--- config.mk ---
export PLATFORM = ihp-sg13g2
export DESIGN_NAME = axil_cmd_master
export DESIGN_NICKNAME = d
export VERILOG_FILES = /design/src/rtl/axil_cmd_master.sv
export SDC_FILE = /design/constraint.sdc
export NUM_CORES = 1
export LEC_CHECK = 0
export BUFFER_PORTS_ARGS = -buffer_cell sg13g2_buf_2
export CAP_MARGIN = 20
export CORE_MARGIN = 20
export CORE_UTILIZATION = 50
export CTS_CLUSTER_SIZE = 5
export DETAILED_ROUTE_END_ITERATION = 7
export PLACE_DENSITY = 0.83
export SYNTH_ARGS = -nofsm -noshare
export SYNTH_HDL_FRONTEND = slang
export SYNTH_SLANG_ARGS = --single-unit
--- constraint.sdc ---
create_clock -name aclk_i -period 1.62 [get_ports aclk_i]
set_input_delay 0.081 -clock aclk_i [delete_from_list [all_inputs] [get_ports aclk_i]]
set_output_delay 0.081 -clock aclk_i [all_outputs]
set_load 0.05 [all_outputs]
--- src/rtl/axil_cmd_master.sv ---
// axil_cmd_master: turns single commands into AXI4-Lite read/write transactions, one outstanding,
// with a per-phase cycle timeout that aborts the transaction and reports SLVERR.
module axil_cmd_master #(
   parameter int ADDR_WIDTH = 32,
   parameter int DATA_WIDTH = 32,
   parameter int TIMEOUT    = 255
) (
   input  logic                    aclk_i,
   input  logic                    arst_i,
   input  logic                    cmd_valid_i,
   output logic                    cmd_ready_o,
   input  logic                    cmd_write_i,
   input  logic [ADDR_WIDTH-1:0]   cmd_addr_i,
   input  logic [DATA_WIDTH-1:0]   cmd_wdata_i,
   input  logic [DATA_WIDTH/8-1:0] cmd_wstrb_i,
   output logic                    rsp_valid_o,
   input  logic                    rsp_ready_i,
   output logic [DATA_WIDTH-1:0]   rsp_rdata_o,
   output logic [1:0]              rsp_resp_o,
   output logic                    rsp_timeout_o,
   output logic [ADDR_WIDTH-1:0]   m_axil_awaddr_o,
   output logic [2:0]              m_axil_awprot_o,
   output logic                    m_axil_awvalid_o,
   input  logic                    m_axil_awready_i,
   output logic [DATA_WIDTH-1:0]   m_axil_wdata_o,
   output logic [DATA_WIDTH/8-1:0] m_axil_wstrb_o,
   output logic                    m_axil_wvalid_o,
   input  logic                    m_axil_wready_i,
   input  logic [1:0]              m_axil_bresp_i,
   input  logic                    m_axil_bvalid_i,
   output logic                    m_axil_bready_o,
   output logic [ADDR_WIDTH-1:0]   m_axil_araddr_o,
   output logic [2:0]              m_axil_arprot_o,
   output logic                    m_axil_arvalid_o,
   input  logic                    m_axil_arready_i,
   input  logic [DATA_WIDTH-1:0]   m_axil_rdata_i,
   input  logic [1:0]              m_axil_rresp_i,
   input  logic                    m_axil_rvalid_i,
   output logic                    m_axil_rready_o
);
   localparam logic [15:0] CNT_LAST = 16'(TIMEOUT - 1);
   typedef enum logic [2:0] {IDLE, WR_REQ, WR_RESP, RD_REQ, RD_RESP, DONE} state_t;
   state_t                    state_q, state_d;
   logic [15:0]               cnt_q, cnt_d;
   logic [ADDR_WIDTH-1:0]     addr_q, addr_d;
   logic [DATA_WIDTH-1:0]     wdata_q, wdata_d;
   logic [DATA_WIDTH/8-1:0]   wstrb_q, wstrb_d;
   logic                      aw_done_q, aw_done_d, w_done_q, w_done_d;
   logic [DATA_WIDTH-1:0]     rdata_q, rdata_d;
   logic [1:0]                resp_q, resp_d;
   logic                      timeout_q, timeout_d;
   logic                      aw_hs, w_hs, expired, abort;

   assign cmd_ready_o      = (state_q == IDLE) && !arst_i;
   assign rsp_valid_o      = state_q == DONE;
   assign rsp_rdata_o      = rdata_q;
   assign rsp_resp_o       = resp_q;
   assign rsp_timeout_o    = timeout_q;
   assign m_axil_awaddr_o  = addr_q;
   assign m_axil_awprot_o  = 3'b000;
   assign m_axil_awvalid_o = (state_q == WR_REQ) && !aw_done_q;
   assign m_axil_wdata_o   = wdata_q;
   assign m_axil_wstrb_o   = wstrb_q;
   assign m_axil_wvalid_o  = (state_q == WR_REQ) && !w_done_q;
   assign m_axil_bready_o  = state_q == WR_RESP;
   assign m_axil_araddr_o  = addr_q;
   assign m_axil_arprot_o  = 3'b000;
   assign m_axil_arvalid_o = state_q == RD_REQ;
   assign m_axil_rready_o  = state_q == RD_RESP;
   assign aw_hs            = m_axil_awvalid_o && m_axil_awready_i;
   assign w_hs             = m_axil_wvalid_o && m_axil_wready_i;
   assign expired          = cnt_q == CNT_LAST;

   always_comb begin
      state_d   = state_q;
      addr_d    = addr_q;
      wdata_d   = wdata_q;
      wstrb_d   = wstrb_q;
      aw_done_d = aw_done_q || aw_hs;
      w_done_d  = w_done_q || w_hs;
      rdata_d   = rdata_q;
      resp_d    = resp_q;
      timeout_d = timeout_q;
      abort     = 1'b0;
      case (state_q)
         IDLE: if (cmd_valid_i) begin
            state_d   = cmd_write_i ? WR_REQ : RD_REQ;
            addr_d    = cmd_addr_i;
            wdata_d   = cmd_wdata_i;
            wstrb_d   = cmd_wstrb_i;
            aw_done_d = 1'b0;
            w_done_d  = 1'b0;
            rdata_d   = '0;
            resp_d    = 2'b00;
            timeout_d = 1'b0;
         end
         WR_REQ: if (aw_done_d && w_done_d) state_d = WR_RESP; else abort = expired;
         WR_RESP: if (m_axil_bvalid_i) begin
            resp_d  = m_axil_bresp_i;
            state_d = DONE;
         end else abort = expired;
         RD_REQ: if (m_axil_arready_i) state_d = RD_RESP; else abort = expired;
         RD_RESP: if (m_axil_rvalid_i) begin
            rdata_d = m_axil_rdata_i;
            resp_d  = m_axil_rresp_i;
            state_d = DONE;
         end else abort = expired;
         DONE: if (rsp_ready_i) state_d = IDLE;
         default: state_d = IDLE;
      endcase
      // a handshake in the expiring cycle has already moved the state, so it beats the timeout
      if (abort) begin
         state_d   = DONE;
         rdata_d   = '0;
         resp_d    = 2'b10;
         timeout_d = 1'b1;
      end
      cnt_d = (state_d != state_q || state_q == IDLE || state_q == DONE) ? 16'd0 : cnt_q + 16'd1;
   end

   always_ff @(posedge aclk_i) begin
      if (arst_i) begin
         state_q   <= IDLE;
         cnt_q     <= 16'd0;
         addr_q    <= '0;
         wdata_q   <= '0;
         wstrb_q   <= '0;
         aw_done_q <= 1'b0;
         w_done_q  <= 1'b0;
         rdata_q   <= '0;
         resp_q    <= 2'b00;
         timeout_q <= 1'b0;
      end else begin
         state_q   <= state_d;
         cnt_q     <= cnt_d;
         addr_q    <= addr_d;
         wdata_q   <= wdata_d;
         wstrb_q   <= wstrb_d;
         aw_done_q <= aw_done_d;
         w_done_q  <= w_done_d;
         rdata_q   <= rdata_d;
         resp_q    <= resp_d;
         timeout_q <= timeout_d;
      end
   end
endmodule
==> impl_metrics.json, run 1 <==
{
  "antenna_found_initial": 0,
  "hp-start": "m_axil_rresp_i[0]",
  "vias": 6928,
  "globalRoute.totalOverflow": 0,
  "crit_buf_inv": 2,
  "switching_power_w": 0.00239,
  "cp-start-kind": "flip-flop",
  "fin_crit_ns": 1.60,
  "tightest_slew_ns": 0.288,
  "final_common_cell": "buf_2",
  "ys_seq_area_share_pct": 57.1,
  "synthDistinctLibCells": 34,
  "synth_cells": 657,
  "r2r_cells": 7,
  "power.density_mw_per_mm2": 602,
  "synth_warnings": 1,
  "drc_errors": 0,
  "cp_max_fo": 7,
  "switching_share_pct": 23.3,
  "startpoint": "state_q[1]$_SDFF_PP0_",
  "start_util_pct": 52.3,
  "clk_latency_ns": 0.37,
  "grt_use_total_pct": 13.9,
  "slew_viol_final": 0,
  "fmaxAchievable_ghz": 0.623,
  "rows": 37,
  "ios": 262,
  "cts_tree": "done",
  "regToRegStartpoint": "state_q[1]$_SDFF_PP0_",
  "drive_gt1_share_pct": 27.3,
  "cap_violations": 0,
  "setup-tns-final_ns": 0,
  "max-vdd-ir-drop_mv": 12.8,
  "critical_path_class": "flip-flop to flip-flop",
  "drtIter0Drc": 654,
  "crit_family": "buffers and inverters",
  "cts_root_buf": "buf_8",
  "cts.path.max_buffers": 3,
  "numCtsBuffers": 49,
  "worstPathCellList": "buf_2 > nor2b_1 > nand2b_1 > a21oi_2 > or2_1 > a21oi_1 > dlygate4sd3_1",
  "dp_hpwl_um": 21800,
  "crit_path_end_kind": "flip-flop",
  "die_height_um": 186,
  "reg2reg_slack_ns": 0.02,
  "synth_ff_type": "dfrbpq_1",
  "clkPwrFrac_pct": 40.7,
  "viasPerCell": 5.82,
  "hold_viol": 0,
  "critPathRequiredTime_ns": 1.86,
  "min_to": "rsp_resp_o[0]$_SDFFE_PP0P_",
  "outcome": "complete, but fails checks",
  "p_leak_nw": 377,
  "synth_area_mm2": 0.0106,
  "min_path_type": "input pin to flip-flop",
  "nNetsFinal": 1302,
  "gp_congestion": 0.559,
  "wl_um": 36700,
  "syn2layout_area_growth_pct": 60.6,
  "dieWidth_um": 186,
  "worstReg2RegEnd": "state_q[1]$_SDFF_PP0_",
  "port_buffers": 255,
  "cpMaxStageDelayCell": "dlygate4sd3_1",
  "grt_max_degree": 17,
  "taps": 0,
  "synth_area_leaders": "dfrbpq_1, nand2_1, a21oi_1",
  "timing.final.crit_share_pct": 99.0,
  "htreeDepth": 5,
  "ant_nets": 0,
  "drv_fanout": 1,
  "fp.dieArea_mm2": 0.0345,
  "wl_per_cell_um": 30.8,
  "syn_avg_cell_area_um2": 16.2,
  "grt_pass1_vias": 6679,
  "grt_pass1_wl_um": 52800,
  "first_pass_iters": 5,
  "yosys_register_bits": 124,
  "clkTransAtPathRegs_ns": 0.02,
  "setup_violations": 0,
  "power.internal_w": 0.00788,
  "cp.arrival_ns": 1.84,
  "antenna_cells": 0,
  "post-place-ws_ns": 0.121,
  "skew_ns": 0.0125,
  "synth_top_area_cell": "dfrbpq_1",
  "worst_slack_ns": 0.0160,
  "crit_path_max_incr_delay_ns": 0.40,
  "clock-sinks": 124,
  "synth_top_area_share_pct": 57.1,
  "power_frac_comb_pct": 15.6,
  "core_mm2": 0.0203,
  "pwr-share-seq_pct": 43.6,
  "violations": "max-fanout violations",
  "holdPathStages": 4,
  "relSlewSlack_pct": 88.5,
  "mostFrequentLayoutCells": "buf_2, nand2_1, dfrbpq_1, tiehi, a21oi_1"
}
## worst register-to-register path: stages (launching register included)
cell	delay, ns
dfrbpq_1	0.27
buf_2	0.16
nor2b_1	0.14
nand2b_1	0.17
a21oi_2	0.14
or2_1	0.15
a21oi_1	0.06
dlygate4sd3_1	0.40
## logic make-up (layout without fill, tap and decap cells)
logic type,after synthesis,in the layout,synth area share (%)
buffers and inverters,97,502,7.34
flip-flops,124,124,57.1
other,2,130,0.136
multiplexers,3,3,0.512
XOR/XNOR,10,10,1.36
AO/OA/AOI/OAI,140,140,12.5
AND/OR/NAND/NOR,281,281,21.1
## cells in the mapped netlist (4+ instances only)
cell type,number
a21oi_1,119
nand3_1,37
nor2_1,11
a221oi_1,6
buf_4,9
nor3_1,4
buf_2,6
nor2b_1,5
nand2b_1,15
xnor2_1,7
buf_1,72
a22oi_1,6
or2_1,5
dfrbpq_1,124
inv_1,9
and2_1,10
nand2_1,182
o21ai_1,6
## registers in the layout (all words and copies together) (netlist names)
register / count
aw_done_q: 1
cnt_q: 16
m_axil_araddr_o: 32
m_axil_wdata_o: 32
m_axil_wstrb_o: 4
rsp_rdata_o: 32
rsp_resp_o: 2
rsp_timeout_o: 1
state_q: 3
w_done_q: 1
## cell type report
| cell class | count | area, µm² |
|---|---|---|
| tie cells | 130 | 943 |
| fillers | 663 | 3270 |
| clock buffers | 49 | 1500 |
| clock inverters | 4 | 21.8 |
| multi-input cells | 434 | 3770 |
| repair buffers | 440 | 4710 |
| flip-flops and latches | 124 | 6070 |
| inverters | 9 | 49.0 |
## worst max-delay path by stage
stage	end	slack, ns	cells past startpoint
detailed placement	cnt_q[3]$_SDFF_PP0_	0.12	8
global placement	cnt_q[5]$_SDFF_PP0_	0.16	8
finish	state_q[1]$_SDFF_PP0_	0.02	7
floorplan	rsp_rdata_o[12]$_SDFFE_PP0P_	0.44	7
CTS	state_q[1]$_SDFF_PP0_	0.06	7
global route	state_q[1]$_SDFF_PP0_	-0.05	7
## what timing repair did
| action | 4_1_cts | 5_1_grt |
|---|---|---|
| setup buffers | 0 | 7 |
| hold endpoints to repair | 104 | 0 |
| hold buffers | 105 | 0 |
| gates resized for setup | 0 | 4 |
| endpoints found under the setup margin | 0 | 27 |
## power by group through the flow
stage                     Clock [W]  Combinational, W  Sequential [W]
after floorplan                   0          0.000657         0.00474
final                       0.00419           0.00161         0.00448
after detailed placement          0           0.00135         0.00450
after CTS                   0.00411           0.00152         0.00447
after global routing        0.00434           0.00170         0.00449
after global placement            0           0.00134         0.00449
## per-stage QoR
stage	power, W	hold WS, ns	utilization (%)	cell area (µm²)	cells
2_1_floorplan	0.00540	0.187	-	11600	785
3_3_place_gp	0.00583	0.250	67.7	13800	1025
3_5_place_dp	0.00585	0.254	67.7	13800	1025
4_1_cts	0.0101	0.0314	83.6	17000	1183
5_1_grt	0.0105	0.0525	83.9	17100	1190
6_report	0.0103	0.0407	83.9	17100	1190
## per-layer routing
layer | up-vias | global-route usage (%) | routed length [µm]
Metal4 | 6 | 2.39 | 3710
Metal1 | 3180 | - | -
Metal2 | 3276 | 38.4 | 19100
Metal3 | 466 | 17.7 | 13800
Metal5 | - | 0 | 22
(Power assumes the default switching activity.)
==> run 2: changes to the inputs <==
- RECOVER_POWER: not set -> 100
==> impl_metrics.json, run 2 (synthesis gave the netlist of run 1 again) <==
{
  "taps": 0,
  "fin_crit_ns": 1.58,
  "p_leak_nw": 369,
  "antenna_found_initial": 0,
  "drv_fanout": 1,
  "first_pass_iters": 5,
  "fp.dieArea_mm2": 0.0345,
  "reg2reg_slack_ns": 0.04,
  "max-vdd-ir-drop_mv": 6.69,
  "cp.arrival_ns": 1.82,
  "viasPerCell": 5.81,
  "vias": 6919,
  "wl_um": 36600,
  "grt_pass1_vias": 6679,
  "mostFrequentLayoutCells": "buf_1, nand2_1, buf_2",
  "regToRegStartpoint": "state_q[1]$_SDFF_PP0_",
  "htreeDepth": 5,
  "hold_viol": 0,
  "fmaxAchievable_ghz": 0.632,
  "rows": 37,
  "final_common_cell": "buf_1",
  "grt_pass1_wl_um": 52800,
  "relSlewSlack_pct": 88.4,
  "syn2layout_area_growth_pct": 58.2,
  "crit_path_end_kind": "flip-flop",
  "drtIter0Drc": 683,
  "grt_max_degree": 17,
  "cp-start-kind": "flip-flop",
  "min_path_type": "input pin to flip-flop",
  "cp_max_fo": 7,
  "clk_latency_ns": 0.37,
  "slew_viol_final": 0,
  "numCtsBuffers": 49,
  "dp_hpwl_um": 21800,
  "start_util_pct": 52.3,
  "hp-start": "m_axil_rresp_i[0]",
  "min_to": "rsp_resp_o[0]$_SDFFE_PP0P_",
  "r2r_cells": 7,
  "drc_errors": 0,
  "worstReg2RegEnd": "state_q[1]$_SDFF_PP0_",
  "skew_ns": 0.0124,
  "post-place-ws_ns": 0.121,
  "critical_path_class": "flip-flop to flip-flop",
  "core_mm2": 0.0203,
  "outcome": "complete, but fails checks",
  "holdPathStages": 4,
  "die_height_um": 186,
  "setup_violations": 0,
  "gp_congestion": 0.559,
  "setup-tns-final_ns": 0,
  "timing.final.crit_share_pct": 97.7,
  "ios": 262,
  "clkTransAtPathRegs_ns": 0.02,
  "violations": "max-fanout violations",
  "cts.path.max_buffers": 3,
  "antenna_cells": 0,
  "clock-sinks": 124,
  "cap_violations": 0,
  "drive_gt1_share_pct": 16.0,
  "critPathRequiredTime_ns": 1.86,
  "worst_slack_ns": 0.0367,
  "ant_nets": 0,
  "port_buffers": 255,
  "grt_use_total_pct": 13.9,
  "cts_root_buf": "buf_8",
  "power.density_mw_per_mm2": 607,
  "wl_per_cell_um": 30.8,
  "cts_tree": "done",
  "dieWidth_um": 186,
  "whs_ns": 0.0445,
  "nNetsFinal": 1302,
  "globalRoute.totalOverflow": 0,
  "tightest_slew_ns": 0.291
}
==> run 2: changes by cell type in the layout (fill, tap and decap cells not counted) <==
cell   before  now
buf_2     263  128
buf_1      64  199
==> run 2: where the power goes <==
| group | switching, W | internal [W] |
|---|---|---|
| sequential | 0.0000878 | 0.00439 |
| combinational | 0.00104 | 0.000510 |
| clock | 0.00126 | 0.00293 |
==> run 2: worst max path at each step <==
stage	slack, ns	cells past startpoint	endpoint	startpoint
finish	0.04	7	state_q[1]$_SDFF_PP0_	state_q[1]$_SDFF_PP0_
global route	-0.05	7	state_q[1]$_SDFF_PP0_	state_q[1]$_SDFF_PP0_
CTS	0.06	7	state_q[1]$_SDFF_PP0_	state_q[0]$_SDFF_PP0_
detailed placement	0.12	8	cnt_q[3]$_SDFF_PP0_	state_q[0]$_SDFF_PP0_
global placement	0.16	8	cnt_q[5]$_SDFF_PP0_	state_q[0]$_SDFF_PP0_
floorplan	0.44	7	rsp_rdata_o[12]$_SDFFE_PP0P_	state_q[0]$_SDFF_PP0_
==> run 2: what timing repair did <==
action | CTS | global route
hold buffers | 105 | 0
endpoints found under the hold margin | 104 | 0
gates resized for setup | 0 | 4
setup endpoints to repair | 0 | 27
setup buffers | 0 | 7
==> run 2: layer usage <==
metal / GRT usage [%] / wire length [µm] / vias to the layer above / share of wire (%)
Metal4: 2.39 / 3600 / 4 / 9.8
Metal2: 38.4 / 19200 / 3313 / 52
Metal3: 17.7 / 13800 / 428 / 38
Metal1: - / - / 3174 / -
Metal5: 0 / 18 / - / 0.049
==> run 2: final cells by class <==
| cell class | instances | area (µm²) |
|---|---|---|
| tie | 130 | 943 |
| fill | 757 | 3510 |
| timing repair buffer | 440 | 4460 |
| multi-input combinational | 434 | 3770 |
| clock inverter | 4 | 21.8 |
| sequential | 124 | 6070 |
| clock buffer | 49 | 1500 |
| inverter | 9 | 49.0 |
==> run 2: stage by stage <==
stage	util [%]	std cells	total power, W	instance area, µm²
floorplan	-	785	0.00540	11600
global placement	67.7	1025	0.00583	13800
detailed placement	67.7	1025	0.00585	13800
CTS	83.6	1183	0.0101	17000
global route	82.7	1190	0.0105	16800
finish	82.7	1190	0.0102	16800
==> run 2: worst max-delay path: stages, from the launching register on <==
cell and delay (ns):
dfrbpq_1 0.27, buf_2 0.16, nor2b_1 0.14, nand2b_1 0.16, a21oi_2 0.14, or2_1 0.14
a21oi_1 0.06, dlygate4sd3_1 0.40
==> run 3: changes to the inputs <==
- clock period: 1.62 -> 1.8 ns (I/O delays scaled with it)
==> impl_metrics.json, run 3 (synthesis gave the netlist of run 1 again) <==
{
  "first_pass_iters": 4,
  "gp_congestion": 0.577,
  "cts.path.max_buffers": 3,
  "cts_tree": "done",
  "wl_metal4_um": 2760,
  "wl_metal2_um": 19200,
  "critical_path_class": "flip-flop to flip-flop",
  "crit_path_end_kind": "flip-flop",
  "startpoint": "state_q[2]$_SDFF_PP0_",
  "viasPerCell": 5.73,
  "p_leak_nw": 383,
  "power.internal_w": 0.00700,
  "reg2reg_slack_ns": 0.13,
  "cts_root_buf": "buf_8",
  "power.density_mw_per_mm2": 549,
  "clock-sinks": 124,
  "wl_um": 35100,
  "power_w": 0.00912,
  "drive_gt1_share_pct": 14.3,
  "violations": "max-fanout violations",
  "max-vdd-ir-drop_mv": 17.3,
  "slew_viol_final": 0,
  "cts_resized": 0,
  "nNetsFinal": 1289,
  "syn2layout_area_growth_pct": 56.3,
  "fp.dieArea_mm2": 0.0345,
  "setup-tns-final_ns": 0,
  "cp.arrival_ns": 1.89,
  "die_height_um": 186,
  "cap_violations": 0,
  "final_common_cell": "buf_1",
  "skew_ns": 0.0125,
  "cp-start-kind": "flip-flop",
  "core_mm2": 0.0203,
  "drtIter0Drc": 571,
  "clkTransAtPathRegs_ns": 0.03,
  "clk_latency_ns": 0.37,
  "numCtsBuffers": 49,
  "start_util_pct": 52.3,
  "fin_crit_ns": 1.67,
  "antenna_found_initial": 0,
  "timing.final.crit_share_pct": 92.9,
  "dieWidth_um": 186,
  "wl_per_cell_um": 29.8,
  "switching_share_pct": 23.2,
  "fmaxAchievable_ghz": 0.598,
  "rows": 37,
  "globalRoute.totalOverflow": 0,
  "hold_viol": 0,
  "wl_metal3_um": 13200,
  "taps": 0,
  "drc_errors": 0,
  "grt_pass1_vias": 6529,
  "setup_violations": 0,
  "antenna_cells": 0,
  "min_path_type": "input pin to flip-flop",
  "grt_use_total_pct": 13.5,
  "hp-start": "rsp_ready_i",
  "mostFrequentLayoutCells": "buf_1, nand2_1, dfrbpq_1, tiehi, a21oi_1",
  "port_buffers": 255,
  "grt_pass1_wl_um": 51100,
  "ant_nets": 0,
  "power_frac_comb_pct": 14.7,
  "grt_max_degree": 17,
  "cp_max_fo": 8,
  "nFillCells": 773,
  "regToRegStartpoint": "state_q[2]$_SDFF_PP0_",
  "pwr-share-seq_pct": 44.1,
  "relSlewSlack_pct": 84.1,
  "clkPwrFrac_pct": 41.2,
  "outcome": "complete, but fails checks",
  "htreeDepth": 5,
  "vias": 6741,
  "ios": 262,
  "rsz0062_at_grt": "false",
  "critPathRequiredTime_ns": 2.02,
  "switching_power_w": 0.00212,
  "dp_hpwl_um": 21900,
  "drv_fanout": 1,
  "tightest_slew_ns": 0.399
}
## run 3: cell count changes in the layout (fill, tap and decap cells not counted), sizes merged
cell  before  now
buf      384  371
## run 3: final timing paths
path | cells past startpoint | endpoint
min reg2reg | 2 | rsp_rdata_o[23]$_SDFFE_PP0P_
max | 8 | m_axil_wdata_o[18]$_SDFFE_PP0P_
min | 4 | state_q[2]$_SDFF_PP0_
max reg2reg | 8 | m_axil_wdata_o[18]$_SDFFE_PP0P_
## run 3: metal layers
layer   vias up  part of all wire [%]  track usage (%)
Metal1     3146                     -                -
Metal2     3258                    55             37.5
Metal3      337                    38             17.1
Metal4        0                   7.9             1.89
Metal5        -                     0                0
## run 3: layout make-up
class,instances,area (µm²),area share [%]
Sequential cell,124,6070,36.6
Timing Repair Buffer,427,4260,25.6
Multi-Input combinational cell,434,3760,22.7
Clock buffer,49,1500,9.05
Tie cell,130,943,5.68
Inverter,9,49.0,0.295
Clock inverter,4,21.8,0.131
## run 3: what timing repair did
item | CTS | global route
endpoints found under the hold margin | 105 | 0
setup buffers | 0 | 0
hold buffers | 105 | 0
## run 3: power by group through the flow
| stage | clock (W) | combinational, W | sequential (W) |
|---|---|---|---|
| 4_1_cts | 0.00371 | 0.00134 | 0.00402 |
| 5_1_grt | 0.00390 | 0.00143 | 0.00403 |
| 2_1_floorplan | 0 | 0.000592 | 0.00427 |
| 6_report | 0.00376 | 0.00134 | 0.00403 |
| 3_5_place_dp | 0 | 0.00119 | 0.00405 |
| 3_3_place_gp | 0 | 0.00118 | 0.00404 |
## run 3: metrics by stage
stage               cell area [µm²]  std cells  hold WS, ns  util (%)  setup WS [ns]
floorplan                     11600        785        0.196         -          0.620
global route                  16600       1177       0.0468      81.7         0.0245
detailed placement            13700       1019        0.264      67.1          0.261
CTS                           16900       1177       0.0317      83.1          0.207
global placement              13700       1019        0.260      67.1          0.295
finish                        16600       1177       0.0443      81.7          0.128
## run 3: critical path, cell delays in order, from the launching register on
cell and delay, ns:
dfrbpq_1 0.18, buf_1 0.13, nor3_1 0.22, and2_1 0.19, buf_1 0.20, buf_1 0.18
buf_1 0.19, nand2_1 0.13, a21oi_1 0.10
